**src/rtl/lcd_responder.sv**
```systemverilog
// lcd_responder
//   Behavioural stand-in for an HD44780-style character LCD controller.
//   It accepts instruction and data strobes from a writer and holds a
//   32-byte DDRAM (two rows of 16). Scanout logic reads that DDRAM through
//   an independent registered read port.
//
// Ports
//   clk         system clock, rising edge
//   rst         synchronous active-high reset; restarts the DDRAM blanking
//   lcd_data    bus byte from the writer
//   lcd_ctrl    {rs, rw}: rs=1 data / rs=0 instruction, rw=1 read request
//   lcd_enable  write strobe; only its rising edge is acted on
//   rd_addr     scanout index, 0-15 row 0, 16-31 row 1
//   rd_data     registered DDRAM byte at rd_addr (one-cycle latency)
//   busy        high while an instruction, data write or clear is in progress
//   ac          DDRAM address counter (0x00-0x0F, 0x40-0x4F)
//   display_on, cursor_on, blink_on, entry_inc   display/entry-mode state
//   overrun     sticky: a strobe arrived while busy
//   rw_err      sticky: a read request was strobed (reads are not supported)

module lcd_responder #(
   parameter int BUSY_CYCLES = 4
) (
   input  logic       clk,
   input  logic       rst,
   input  logic [7:0] lcd_data,
   input  logic [1:0] lcd_ctrl,
   input  logic       lcd_enable,
   input  logic [4:0] rd_addr,
   output logic [7:0] rd_data,
   output logic       busy,
   output logic [6:0] ac,
   output logic       display_on,
   output logic       cursor_on,
   output logic       blink_on,
   output logic       entry_inc,
   output logic       overrun,
   output logic       rw_err
);

   localparam logic [1:0] IDLE  = 2'd0;
   localparam logic [1:0] EXEC  = 2'd1;
   localparam logic [1:0] CLEAR = 2'd2;

   localparam int CW = (BUSY_CYCLES > 1) ? $clog2(BUSY_CYCLES) : 1;
   localparam logic [CW-1:0] CNT_LOAD = CW'(BUSY_CYCLES - 1);

   logic [1:0]    state;
   logic [CW-1:0] cnt;
   logic [4:0]    clr_idx;
   logic          en_q;
   logic [7:0]    mem [0:31];

   logic       rs, rw;
   logic       strobe, accept, data_wr;
   logic [6:0] ac_step;
   logic       mem_we;
   logic [4:0] mem_wa;
   logic [7:0] mem_wd;

   assign rs     = lcd_ctrl[1];
   assign rw     = lcd_ctrl[0];
   assign strobe = lcd_enable & ~en_q;
   // Only a write strobe landing in IDLE is decoded; anything else is dropped.
   assign accept  = strobe && (state == IDLE) && !rw;
   assign data_wr = accept && rs;
   assign busy    = (state != IDLE);

   // Address counter walks 0x00-0x0F and 0x40-0x4F, wrapping between rows.
   always_comb begin
      ac_step = ac;
      if (entry_inc) begin
         if (ac[3:0] == 4'hF) ac_step = ac[6] ? 7'h00 : 7'h40;
         else                 ac_step = ac + 7'd1;
      end else begin
         if (ac[3:0] == 4'h0) ac_step = ac[6] ? 7'h0F : 7'h4F;
         else                 ac_step = ac - 7'd1;
      end
   end

   // Single DDRAM write port, shared by data writes (IDLE only) and blanking
   // (CLEAR only), so the two sources never collide.
   always_comb begin
      mem_we = !rst && (data_wr || (state == CLEAR));
      mem_wa = (state == CLEAR) ? clr_idx : {ac[6], ac[3:0]};
      mem_wd = (state == CLEAR) ? 8'h20 : lcd_data;
   end

   always_ff @(posedge clk) begin
      if (mem_we) mem[mem_wa] <= mem_wd;
   end

   // Read-before-write: a same-cycle write to rd_addr shows up a cycle later.
   always_ff @(posedge clk) begin
      if (rst) rd_data <= 8'h00;
      else     rd_data <= mem[rd_addr];
   end

   always_ff @(posedge clk) begin
      if (rst) begin
         state      <= CLEAR;
         clr_idx    <= 5'd0;
         cnt        <= '0;
         en_q       <= 1'b0;
         ac         <= 7'h00;
         display_on <= 1'b0;
         cursor_on  <= 1'b0;
         blink_on   <= 1'b0;
         entry_inc  <= 1'b1;
         overrun    <= 1'b0;
         rw_err     <= 1'b0;
      end else begin
         en_q <= lcd_enable;
         if (strobe && (state != IDLE))     overrun <= 1'b1;
         if (strobe && (state == IDLE) && rw) rw_err <= 1'b1;

         case (state)
            IDLE: begin
               if (accept) begin
                  if (rs) begin
                     ac    <= ac_step;
                     state <= EXEC;
                     cnt   <= CNT_LOAD;
                  end else if (lcd_data == 8'h01) begin
                     ac        <= 7'h00;
                     entry_inc <= 1'b1;
                     clr_idx   <= 5'd0;
                     state     <= CLEAR;
                  end else begin
                     state <= EXEC;
                     cnt   <= CNT_LOAD;
                     // Highest set bit selects the instruction.
                     casez (lcd_data)
                        8'b1???????: ac <= {lcd_data[6], 2'b00, lcd_data[3:0]};
                        8'b00001???: begin
                           display_on <= lcd_data[2];
                           cursor_on  <= lcd_data[1];
                           blink_on   <= lcd_data[0];
                        end
                        8'b000001??: entry_inc <= lcd_data[1];
                        8'b0000001?: ac <= 7'h00;
                        default: ;  // CGRAM, function set, shift, no-op
                     endcase
                  end
               end
            end
            EXEC: begin
               if (cnt == '0) state <= IDLE;
               else           cnt   <= cnt - 1'b1;
            end
            CLEAR: begin
               if (clr_idx == 5'd31) state   <= IDLE;
               else                  clr_idx <= clr_idx + 5'd1;
            end
            default: state <= IDLE;
         endcase
      end
   end

endmodule

```
**config.mk**
```make
export PLATFORM = ihp-sg13g2
export DESIGN_NAME = lcd_responder
export DESIGN_NICKNAME = d
export VERILOG_FILES = /design/src/rtl/lcd_responder.sv
export SDC_FILE = /design/constraint.sdc
export NUM_CORES = 1
export LEC_CHECK = 0
export BUFFER_PORTS_ARGS = -buffer_cell sg13g2_buf_4
export CAP_MARGIN = 20
export CORE_UTILIZATION = 55
export DETAILED_ROUTE_END_ITERATION = 8
export PLACE_DENSITY = 0.89
export SYNTH_ARGS = -nofsm -noshare
export SYNTH_HDL_FRONTEND = slang
export SYNTH_SLANG_ARGS = --single-unit
```
**constraint.sdc**
```tcl
create_clock -name clk -period 1.4 [get_ports clk]
set_input_delay 0.28 -clock clk [delete_from_list [all_inputs] [get_ports clk]]
set_output_delay 0.28 -clock clk [all_outputs]
set_load 0.005 [all_outputs]
```
# --- Word-level counts from Yosys, hierarchy flattened ---
# Memory sizes are Yosys's and may differ from the RTL's. A register that Yosys moved wholly into a read port is not among the register bits.
# Index checks and enable logic that the tools add are counted.
# Widths: inputs -> output; s select.
totals:
  reg_bits: 23
  n_memories: 1
  ram_bits: 256
classes:
  eq_ne: 16
  addsub: 4
  n_bitwise: 4
  reduce_logical: 23
  muxes: 30
memory_table:
  columns: ["memory", "words", "word_bits", "rd", "rd_clocked_by_memory_dff", "wr", "line_no", "source"]
  rows:
  - ["mem", 32, 8, 1, 1, 1, "52", "logic [7:0] mem [0:31];"]
ops:
  columns: ["operator", "count"]
  rows:
  - ["$mux 7", 7]
  - ["$mux 5", 5]
  - ["$mux 2", 9]
  - ["$pmux 7 s2", 1]
  - ["$ne 2x2->1 const B", 5]
  - ["$pmux 5 s2", 1]
  - ["$reduce_and 5->1", 2]
  - ["$eq 8x1->1 const B", 1]
  - ["$mux 8", 1]
  - ["$reduce_and 4->1", 2]
  - ["$reduce_bool 2->1", 4]
  - ["$add 7x1->7 const B", 1]
  - ["$eq 7x1->1 const B", 1]
  - ["$sub 7x1->7 const B", 1]
  - ["$eq 6x1->1 const B", 1]
  - ["$logic_and 1x1->1", 6]
  - ["$pmux 2 s3", 1]
  - ["$reduce_and 3->1", 2]
  - ["$add 5x1->5 const B", 1]
  - ["$eq 5x1->1 const B", 1]
  - ["$eq 5x5->1 const B", 1]
  - ["$eq 4x4->1 const B", 1]
  - ["$logic_not 2->1", 2]
  - ["$logic_not 4->1", 1]
  - ["12 further kinds", 19]

# --- Logic depth before layout (Yosys ltp) ---
# Gate-level depths: netlist of the first run.
depth:
  depth_word: 9
  depth_mapped: 9

# --- Worst setup path before layout of the first run ---
# No wires, ideal clock.
synth_path:
  path_kind: "register -> register"
  from: "reg state[0]"
  to: "mem mem[4][0]"
  arrival_time_ns: 1.242
  required_ns: 1.282
  path_stages_with_launch: 10
  path_slack_ns: 0.040
  synth_period_minus_slack_ns: 1.360
  path_buffers: 4
  path_cell_list: "dfrbpq_1 -> buf_8 -> nand2b_1 -> buf_4 -> mux2_2 -> nor4_2 -> buf_8 -> nand2_2 -> buf_8 -> mux2_1"
synth_between:
  elab_chain_cells: 8
synth_lines:
  columns: ["item", "line_no", "source"]
  rows:
  - ["from (decl)", "48", "logic [1:0] state;"]
  - ["from (signal assigned)", "101", "state <= CLEAR;"]
  - ["from (signal assigned)", "122", "state <= EXEC;"]
  - ["from (signal assigned)", "128", "state <= CLEAR;"]
  - ["$logic_not 2->1", "65", "assign accept = strobe && (state == IDLE) && !rw;"]
  - ["$logic_and 1x1->1 (2 in a row)", "65", null]
  - ["$logic_and 1x1->1", "66", "assign data_wr = accept && rs;"]
  - ["$logic_or 1x1->1", "84", "mem_we = !rst && (data_wr || (state == CLEAR));"]
  - ["$logic_and 1x1->1", "84", null]
  - ["$mux 1", "90", "if (mem_we) mem[mem_wa] <= mem_wd;"]
  - ["$mux 1 (not written as such)", "90", null]
  - ["to (decl)", "52", null]
# Several ways; a longest one is shown, not always the timed one.

# --- Final worst setup path of the first run ---
layout_path:
  from: "reg state[1]"
  to: "mem mem[6][0]"
# Same word-level chain as after synthesis.

==> results of run 1 <==
-- worst max-delay path, cell delays in order (launching register included) --
cell and delay (ps):
dfrbpq_1 200, buf_4 120, a21oi_1 70, buf_4 120, nor4_2 150, buf_8 130
buf_16 80, nand2_2 80, buf_8 120, mux2_1 130
-- flip-flops by register name, summed over array words and instances (netlist names), 2 cells and up --
name	count
ac	7
clr_idx	5
cnt	2
mem	256
rd_data	8
state	2
-- power breakdown --
group	internal [W]	switching, W
Sequential	0.0112	0.0000401
Combinational	0.000423	0.000392
Clock	0.00461	0.00242
Total	0.0162	0.00285
-- final timing paths --
kind / from / end / cells after the start
max: state[1] / mem[6][0] / 9
min: lcd_enable / en_q / 3
max reg2reg: state[1] / mem[6][0] / 9
min reg2reg: ac[5] / ac[5] / 1
-- per-stage QoR --
stage	power, W	TNS (ps)	instances	hold slack (ps)
after floorplan	0.0119	0	1349	263
after global placement	0.0121	-7780	1430	267
after detailed placement	0.0121	-4250	1430	271
after CTS	0.0191	0	1480	186
after global routing	0.0195	-1.80	1482	187
final	0.0191	0	1482	201
-- per-layer routing --
| metal | vias up | share of wire [%] | wire length, um | track usage (%) |
|---|---|---|---|---|
| Metal2 | 4337 | 55 | 26600 | 26.7 |
| Metal5 | - | 0.010 | 5 | 0 |
| Metal3 | 313 | 40 | 19600 | 14.9 |
| Metal1 | 4626 | - | - | - |
| Metal4 | 4 | 4.8 | 2350 | 0.645 |
-- cells by family (layout without fill, tap and decap cells) --
| kind of cell | after synthesis | in the layout | synth area share, % |
|---|---|---|---|
| mux | 338 | 338 | 28.4 |
| flops | 287 | 287 | 55.2 |
| simple gates | 220 | 220 | 7.88 |
| buf+inv | 124 | 257 | 4.93 |
| compound gates | 91 | 91 | 3.47 |
| xor+xnor | 2 | 2 | 0.114 |
| other cells | 1 | 287 | 0.0285 |
-- timing repair --
action	4_1_cts	5_1_grt
setup endpoints to repair	51	242
setup buffers	0	2
hold buffers	0	0
pin swaps	0	3
resized for setup	11	14
-- placed cells by master, fill, tap and decap left out, drive strengths merged, types with 14 or more instances in the layout --
cell    instances
mux2          283
tiehi         287
or2            20
inv            14
a21oi          25
nand2          35
mux4           55
nand2b         43
nor2           41
buf           243
a22oi          14
nor3           20
dfrbpq        287
o21ai          46
and2           19
-- layout make-up --
class                   count  area share [%]
flip-flops and latches    287            45.2
multi-input cells         651            32.8
repair buffers            194            8.55
tie cells                 287            6.69
clock buffers              49            6.51
inverters                  13           0.233
clock inverters             1          0.0175
==> results.md, run 1 <==
* Initial Utilization at between 50% and 60%
* Netlist cell types at 33
* Clock Latency Late Sink at about 310 ps
* Period minus WS final at around 1300 ps
* Final WS setup at roughly 75 ps
* # rows at 56
* P&R area growth vs syn at 22.1%
* Yosys reg bits at 287
* Synth top area share at between 50% and 60%
* CP startpoint kind: flip-flop
* Fmax at approximately 0.75 GHz
* Design area at 0.0311 mm2
* Commonest register cell after synthesis: dfrbpq_1
* Max-fanout violation count at 0
* Fillers at approximately 1.8k
* CP required at around 1600 ps
* Core footprint at 0.0454 mm2
* CTS root buffer: buf_8
* Syn Area/Cell at 24.0 um2
* H-Tree Level Count at 3
* DRC Markers at 0
* Io pins at 40
* Post-DR vias/cell at ~6.3
* IO Port Bufs at 39
* Power per cell area at 614 mW/mm2
* # diodes at 0
* Final Hold Fails at 0
* Peak VDD IR at about 0.0067 V
* Worst Tran Pin Value at 314 ps
* WL/cell at 32.8 um
* Initial DRC Count at 636
* Clk_skew at about 13 ps
* Die W at 250 um
* Most frequent cell after synthesis: dfrbpq_1
* Placed Area at just under 0.03 mm2
* Clk slew on worst S/H paths at ~30 ps
* HP Class: in -> reg
* HPWL Detailed at between 30000 and 40000 um
* Setup crit end kind: flip-flop
* Largest cells by area after synthesis: dfrbpq_1, mux2_1, mux4_1
* Max-cap violations at 0
* Finish-stage setup viols at 0
* Share of layout cells above drive strength 1 at about 14%
* Reg area at 0.0141 mm2
* Pre-CTS WS at -65.0 ps
* P_leak at 1150 nW
* Worst endpoint data arrival time at between 1500 and 2000 ps
* YS warnings at 1
* Syn Std Cell Area at 0.0255 mm2
* All-Layer GR Usage at between 10% and 20%
* Clock buffer depth at 3
* Num tapcells at 0
* Largest area contributor in the synthesized netlist: dfrbpq_1
* Status: finished, final reports clean
* Die Ht at between 200 and 300 um
* Largest net degree at the start of global routing at 9
* First-pass GRT wire length at 73600 um
* Cts bufs inserted at 45
* Commonest cells post-synth: dfrbpq_1, mux2_1, buf_1, mux4_1, o21ai_1
* CP max FO at 8
* Tcrit/Tclk final at between 90 and 100%
* Die area at 0.0626 mm2
* Area of the multi-input gates at between 0.01 and 0.015 mm2
* Post-Route WL at approximately 49000 um
* Total global routing overflow at 0
* Rel. slew slack at between 80 and 90%
* Layout Nets at 1497
* Max Slew Vio Count at 0
* GPL Wtd Cong at between 0.4 and 0.5
* Fin util at around 69%
* Setup CP Type: reg -> reg
* Via Count at roughly 9.3k
* Drt pass-1 iters at 5
* Reg-to-reg slack, setup at roughly 75 ps
* Antenna viol nets, final at 0
* Unrepaired setup endpoints after global routing: yes
* Antenna violations before repair at 0
* CTS Sinks at approximately 290
* Sequential share of the synthesized area at 55.2%
* Vias in the first global route at between 9k and 10k
* Mapped Cells at ~1.1k
* TritonCTS clock tree: built
No activity file was read; power rests on OpenSTA's default activity.
==> run 2: changes to the inputs <==
--- a/config.mk
+++ b/config.mk
@@ -7,9 +7,10 @@
 export LEC_CHECK = 0
 export BUFFER_PORTS_ARGS = -buffer_cell sg13g2_buf_4
 export CAP_MARGIN = 20
-export CORE_UTILIZATION = 55
+export CORE_UTILIZATION = 60
 export DETAILED_ROUTE_END_ITERATION = 8
-export PLACE_DENSITY = 0.89
+export MAX_ROUTING_LAYER = Metal4
+export PLACE_DENSITY = 0.92
 export SYNTH_ARGS = -nofsm -noshare
 export SYNTH_HDL_FRONTEND = slang
 export SYNTH_SLANG_ARGS = --single-unit
==> constraint.sdc (replaced) <==
create_clock -name clk -period 1.5 [get_ports clk]
set_input_delay 0.3 -clock clk [delete_from_list [all_inputs] [get_ports clk]]
set_output_delay 0.3 -clock clk [all_outputs]
set_load 0.005 [all_outputs]
==> run 2 against run 1 <==
Against the previous run:
- register-to-register slack lost 20 ps
- critical endpoint is now mem[4][1]
- clock skew decreased by 4.0 ps
- clock power fell by 6.8%
- global-route usage is 5.1 points higher
- largest cell class unchanged
==> results.md, run 2 (same netlist as run 1, synthesis figures left out) <==
* GPL Wtd Cong at ~0.61
* Total negative slack at 0 ps
* # diodes at 0
* Post-Route WL at 48600 um
* DRC Markers at 0
* Clock buffer depth at 3
* Final std cells w/o fill at 1464
* Layout Nets at between 1k and 1.5k
* Setup CP Type: reg -> reg
* Clk slew on worst S/H paths at ~30 ps
* Total chip power at approximately 0.018 W
* Hold depth at 2
* Io pins at 40
* CP max FO at 8
* Design area at a little over 0.03 mm2
* Final Hold Fails at 0
* Commonest cells after routing, fill and taps aside: dfrbpq_1, tiehi, mux2_1
* Hold_sp: lcd_enable
* Total global routing overflow at 0
* Tcrit/Tclk final at 96.4%
* Largest regs: mem x256, rd_data x8, ac x7
* R2R depth at 6
* TritonCTS clock tree: built
* Rel. slew slack at a little over four fifths
* Num tapcells at 0
* Antenna violations before repair at 0
* HPWL Detailed at 33700 um
* First-pass GRT wire length at roughly 74000 um
* All-Layer GR Usage at around 15%
* Antenna viol nets, final at 0
* Power per cell area at slightly below 600 mW/mm2
* IO Port Bufs at 39
* H-Tree Level Count at 3
* Fmax at slightly below 0.7 GHz
* Reg-to-reg slack, setup at 50 ps
* WL/cell at around 33 um
* Peak VDD IR at roughly 0.0067 V
* Die Ht at 241 um
* Die W at between 200 and 250 um
* Worst Tran Pin Value at around 380 ps
* Largest net degree at the start of global routing at 9
* Placed insts at 1414
* Cts bufs inserted at 45
* # rows at 54
* Max-fanout violation count at 0
* Drt pass-1 iters at 4
* Share of layout cells above drive strength 1 at about an eighth
* CP required at 1680 ps
* Setup crit end kind: flip-flop
* Reg2reg end: mem[4][1]
* Clock Latency Late Sink at 310 ps
* Die area at 0.0581 mm2
* Unrepaired setup endpoints after global routing: no
* Finish-stage setup viols at 0
* Largest Register: mem
* P&R area growth vs syn at 20.9%
* Cts-stage hold buffer count at 0
* Initial DRC Count at around 760
* Max-cap violations at 0
* Vias in the first global route at 9676
* HP Class: in -> reg
* Worst endpoint data arrival time at roughly 1600 ps
* Worst flop-to-flop path startpoint: state[0]
* CP startpoint kind: flip-flop
* P_leak at 967 nW
* Via Count at 9343
* Max FFs per register at between 200 and 300
* Period minus WS final at approximately 1400 ps
* Post-DR vias/cell at about 6.4
* Max Slew Vio Count at 0
* Initial Utilization at about three fifths
* Status: finished, final reports clean
* CTS Sinks at roughly 290
* Clk_skew at roughly 9 ps
* Core footprint at around 0.042 mm2
* Placed Area at between 0.02 and 0.03 mm2
* Hold Path End: en_q
* CTS root buffer: buf_8
-- run 2: cell types whose count changed in the layout (fill, tap and decap cells not counted), moves of 2 or more --
cell,change
nor4_1,+2
buf_4,+7
and2_2,-3
buf_2,-10
and2_1,+3
nor4_2,-2
buf_1,-6
buf_8,-8
-- run 2: layer usage --
layer   vias to the layer above  wire, um  track usage, %
Metal5                        -         0               -
Metal4                        0      2660           0.663
Metal3                      343     19200            15.3
Metal2                     4406     26800            30.2
Metal1                     4594         -               -
-- run 2: worst max-delay path by stage --
stage	slack [ps]	endpoint	depth (start not counted)	start
CTS	-60	mem[31][3]	7	state[0]
global route	6	mem[23][6]	7	state[0]
global placement	-20	mem[28][2]	9	lcd_enable
detailed placement	-50	mem[28][7]	9	lcd_enable
finish	50	mem[4][1]	6	state[0]
floorplan	130	rd_data[4]	7	rd_addr[2]
-- run 2: stage by stage --
step                setup slack [ps]  util (%)  hold slack (ps)
finish                          53.4      73.5              151
global route                    6.32      73.5              118
CTS                            -60.6      73.4              128
detailed placement             -52.5      68.6              273
global placement               -18.4      68.6              266
floorplan                        133         -              263
-- run 2: what timing repair did --
item	in CTS	in global routing
setup buffers	0	0
resized for setup	0	3
pin swaps	0	0
setup endpoints to repair	16	66
-- run 2: report_power, final --
part | total (W) | internal [W] | switching [W]
clock network | 0.00655 | 0.00430 | 0.00225
registers | 0.0105 | 0.0105 | 0.0000389
logic | 0.000737 | 0.000379 | 0.000358
-- run 2: cell type report --
| type | count | area, um2 |
|---|---|---|
| tie | 287 | 2080 |
| clock inverter | 1 | 5.44 |
| multi-input combinational | 651 | 10200 |
| fill | 1481 | 11100 |
| inverter | 13 | 70.8 |
| sequential | 287 | 14100 |
| clock buffer | 49 | 2030 |
| timing repair buffer | 176 | 2390 |
-- run 2: worst max-delay path, cell delays in order (launching register included) --
cell	delay (ps)
dfrbpq_1	170
nand2b_2	110
buf_2	140
mux2_1	230
nor2_1	220
nand2_2	260
mux2_1	180
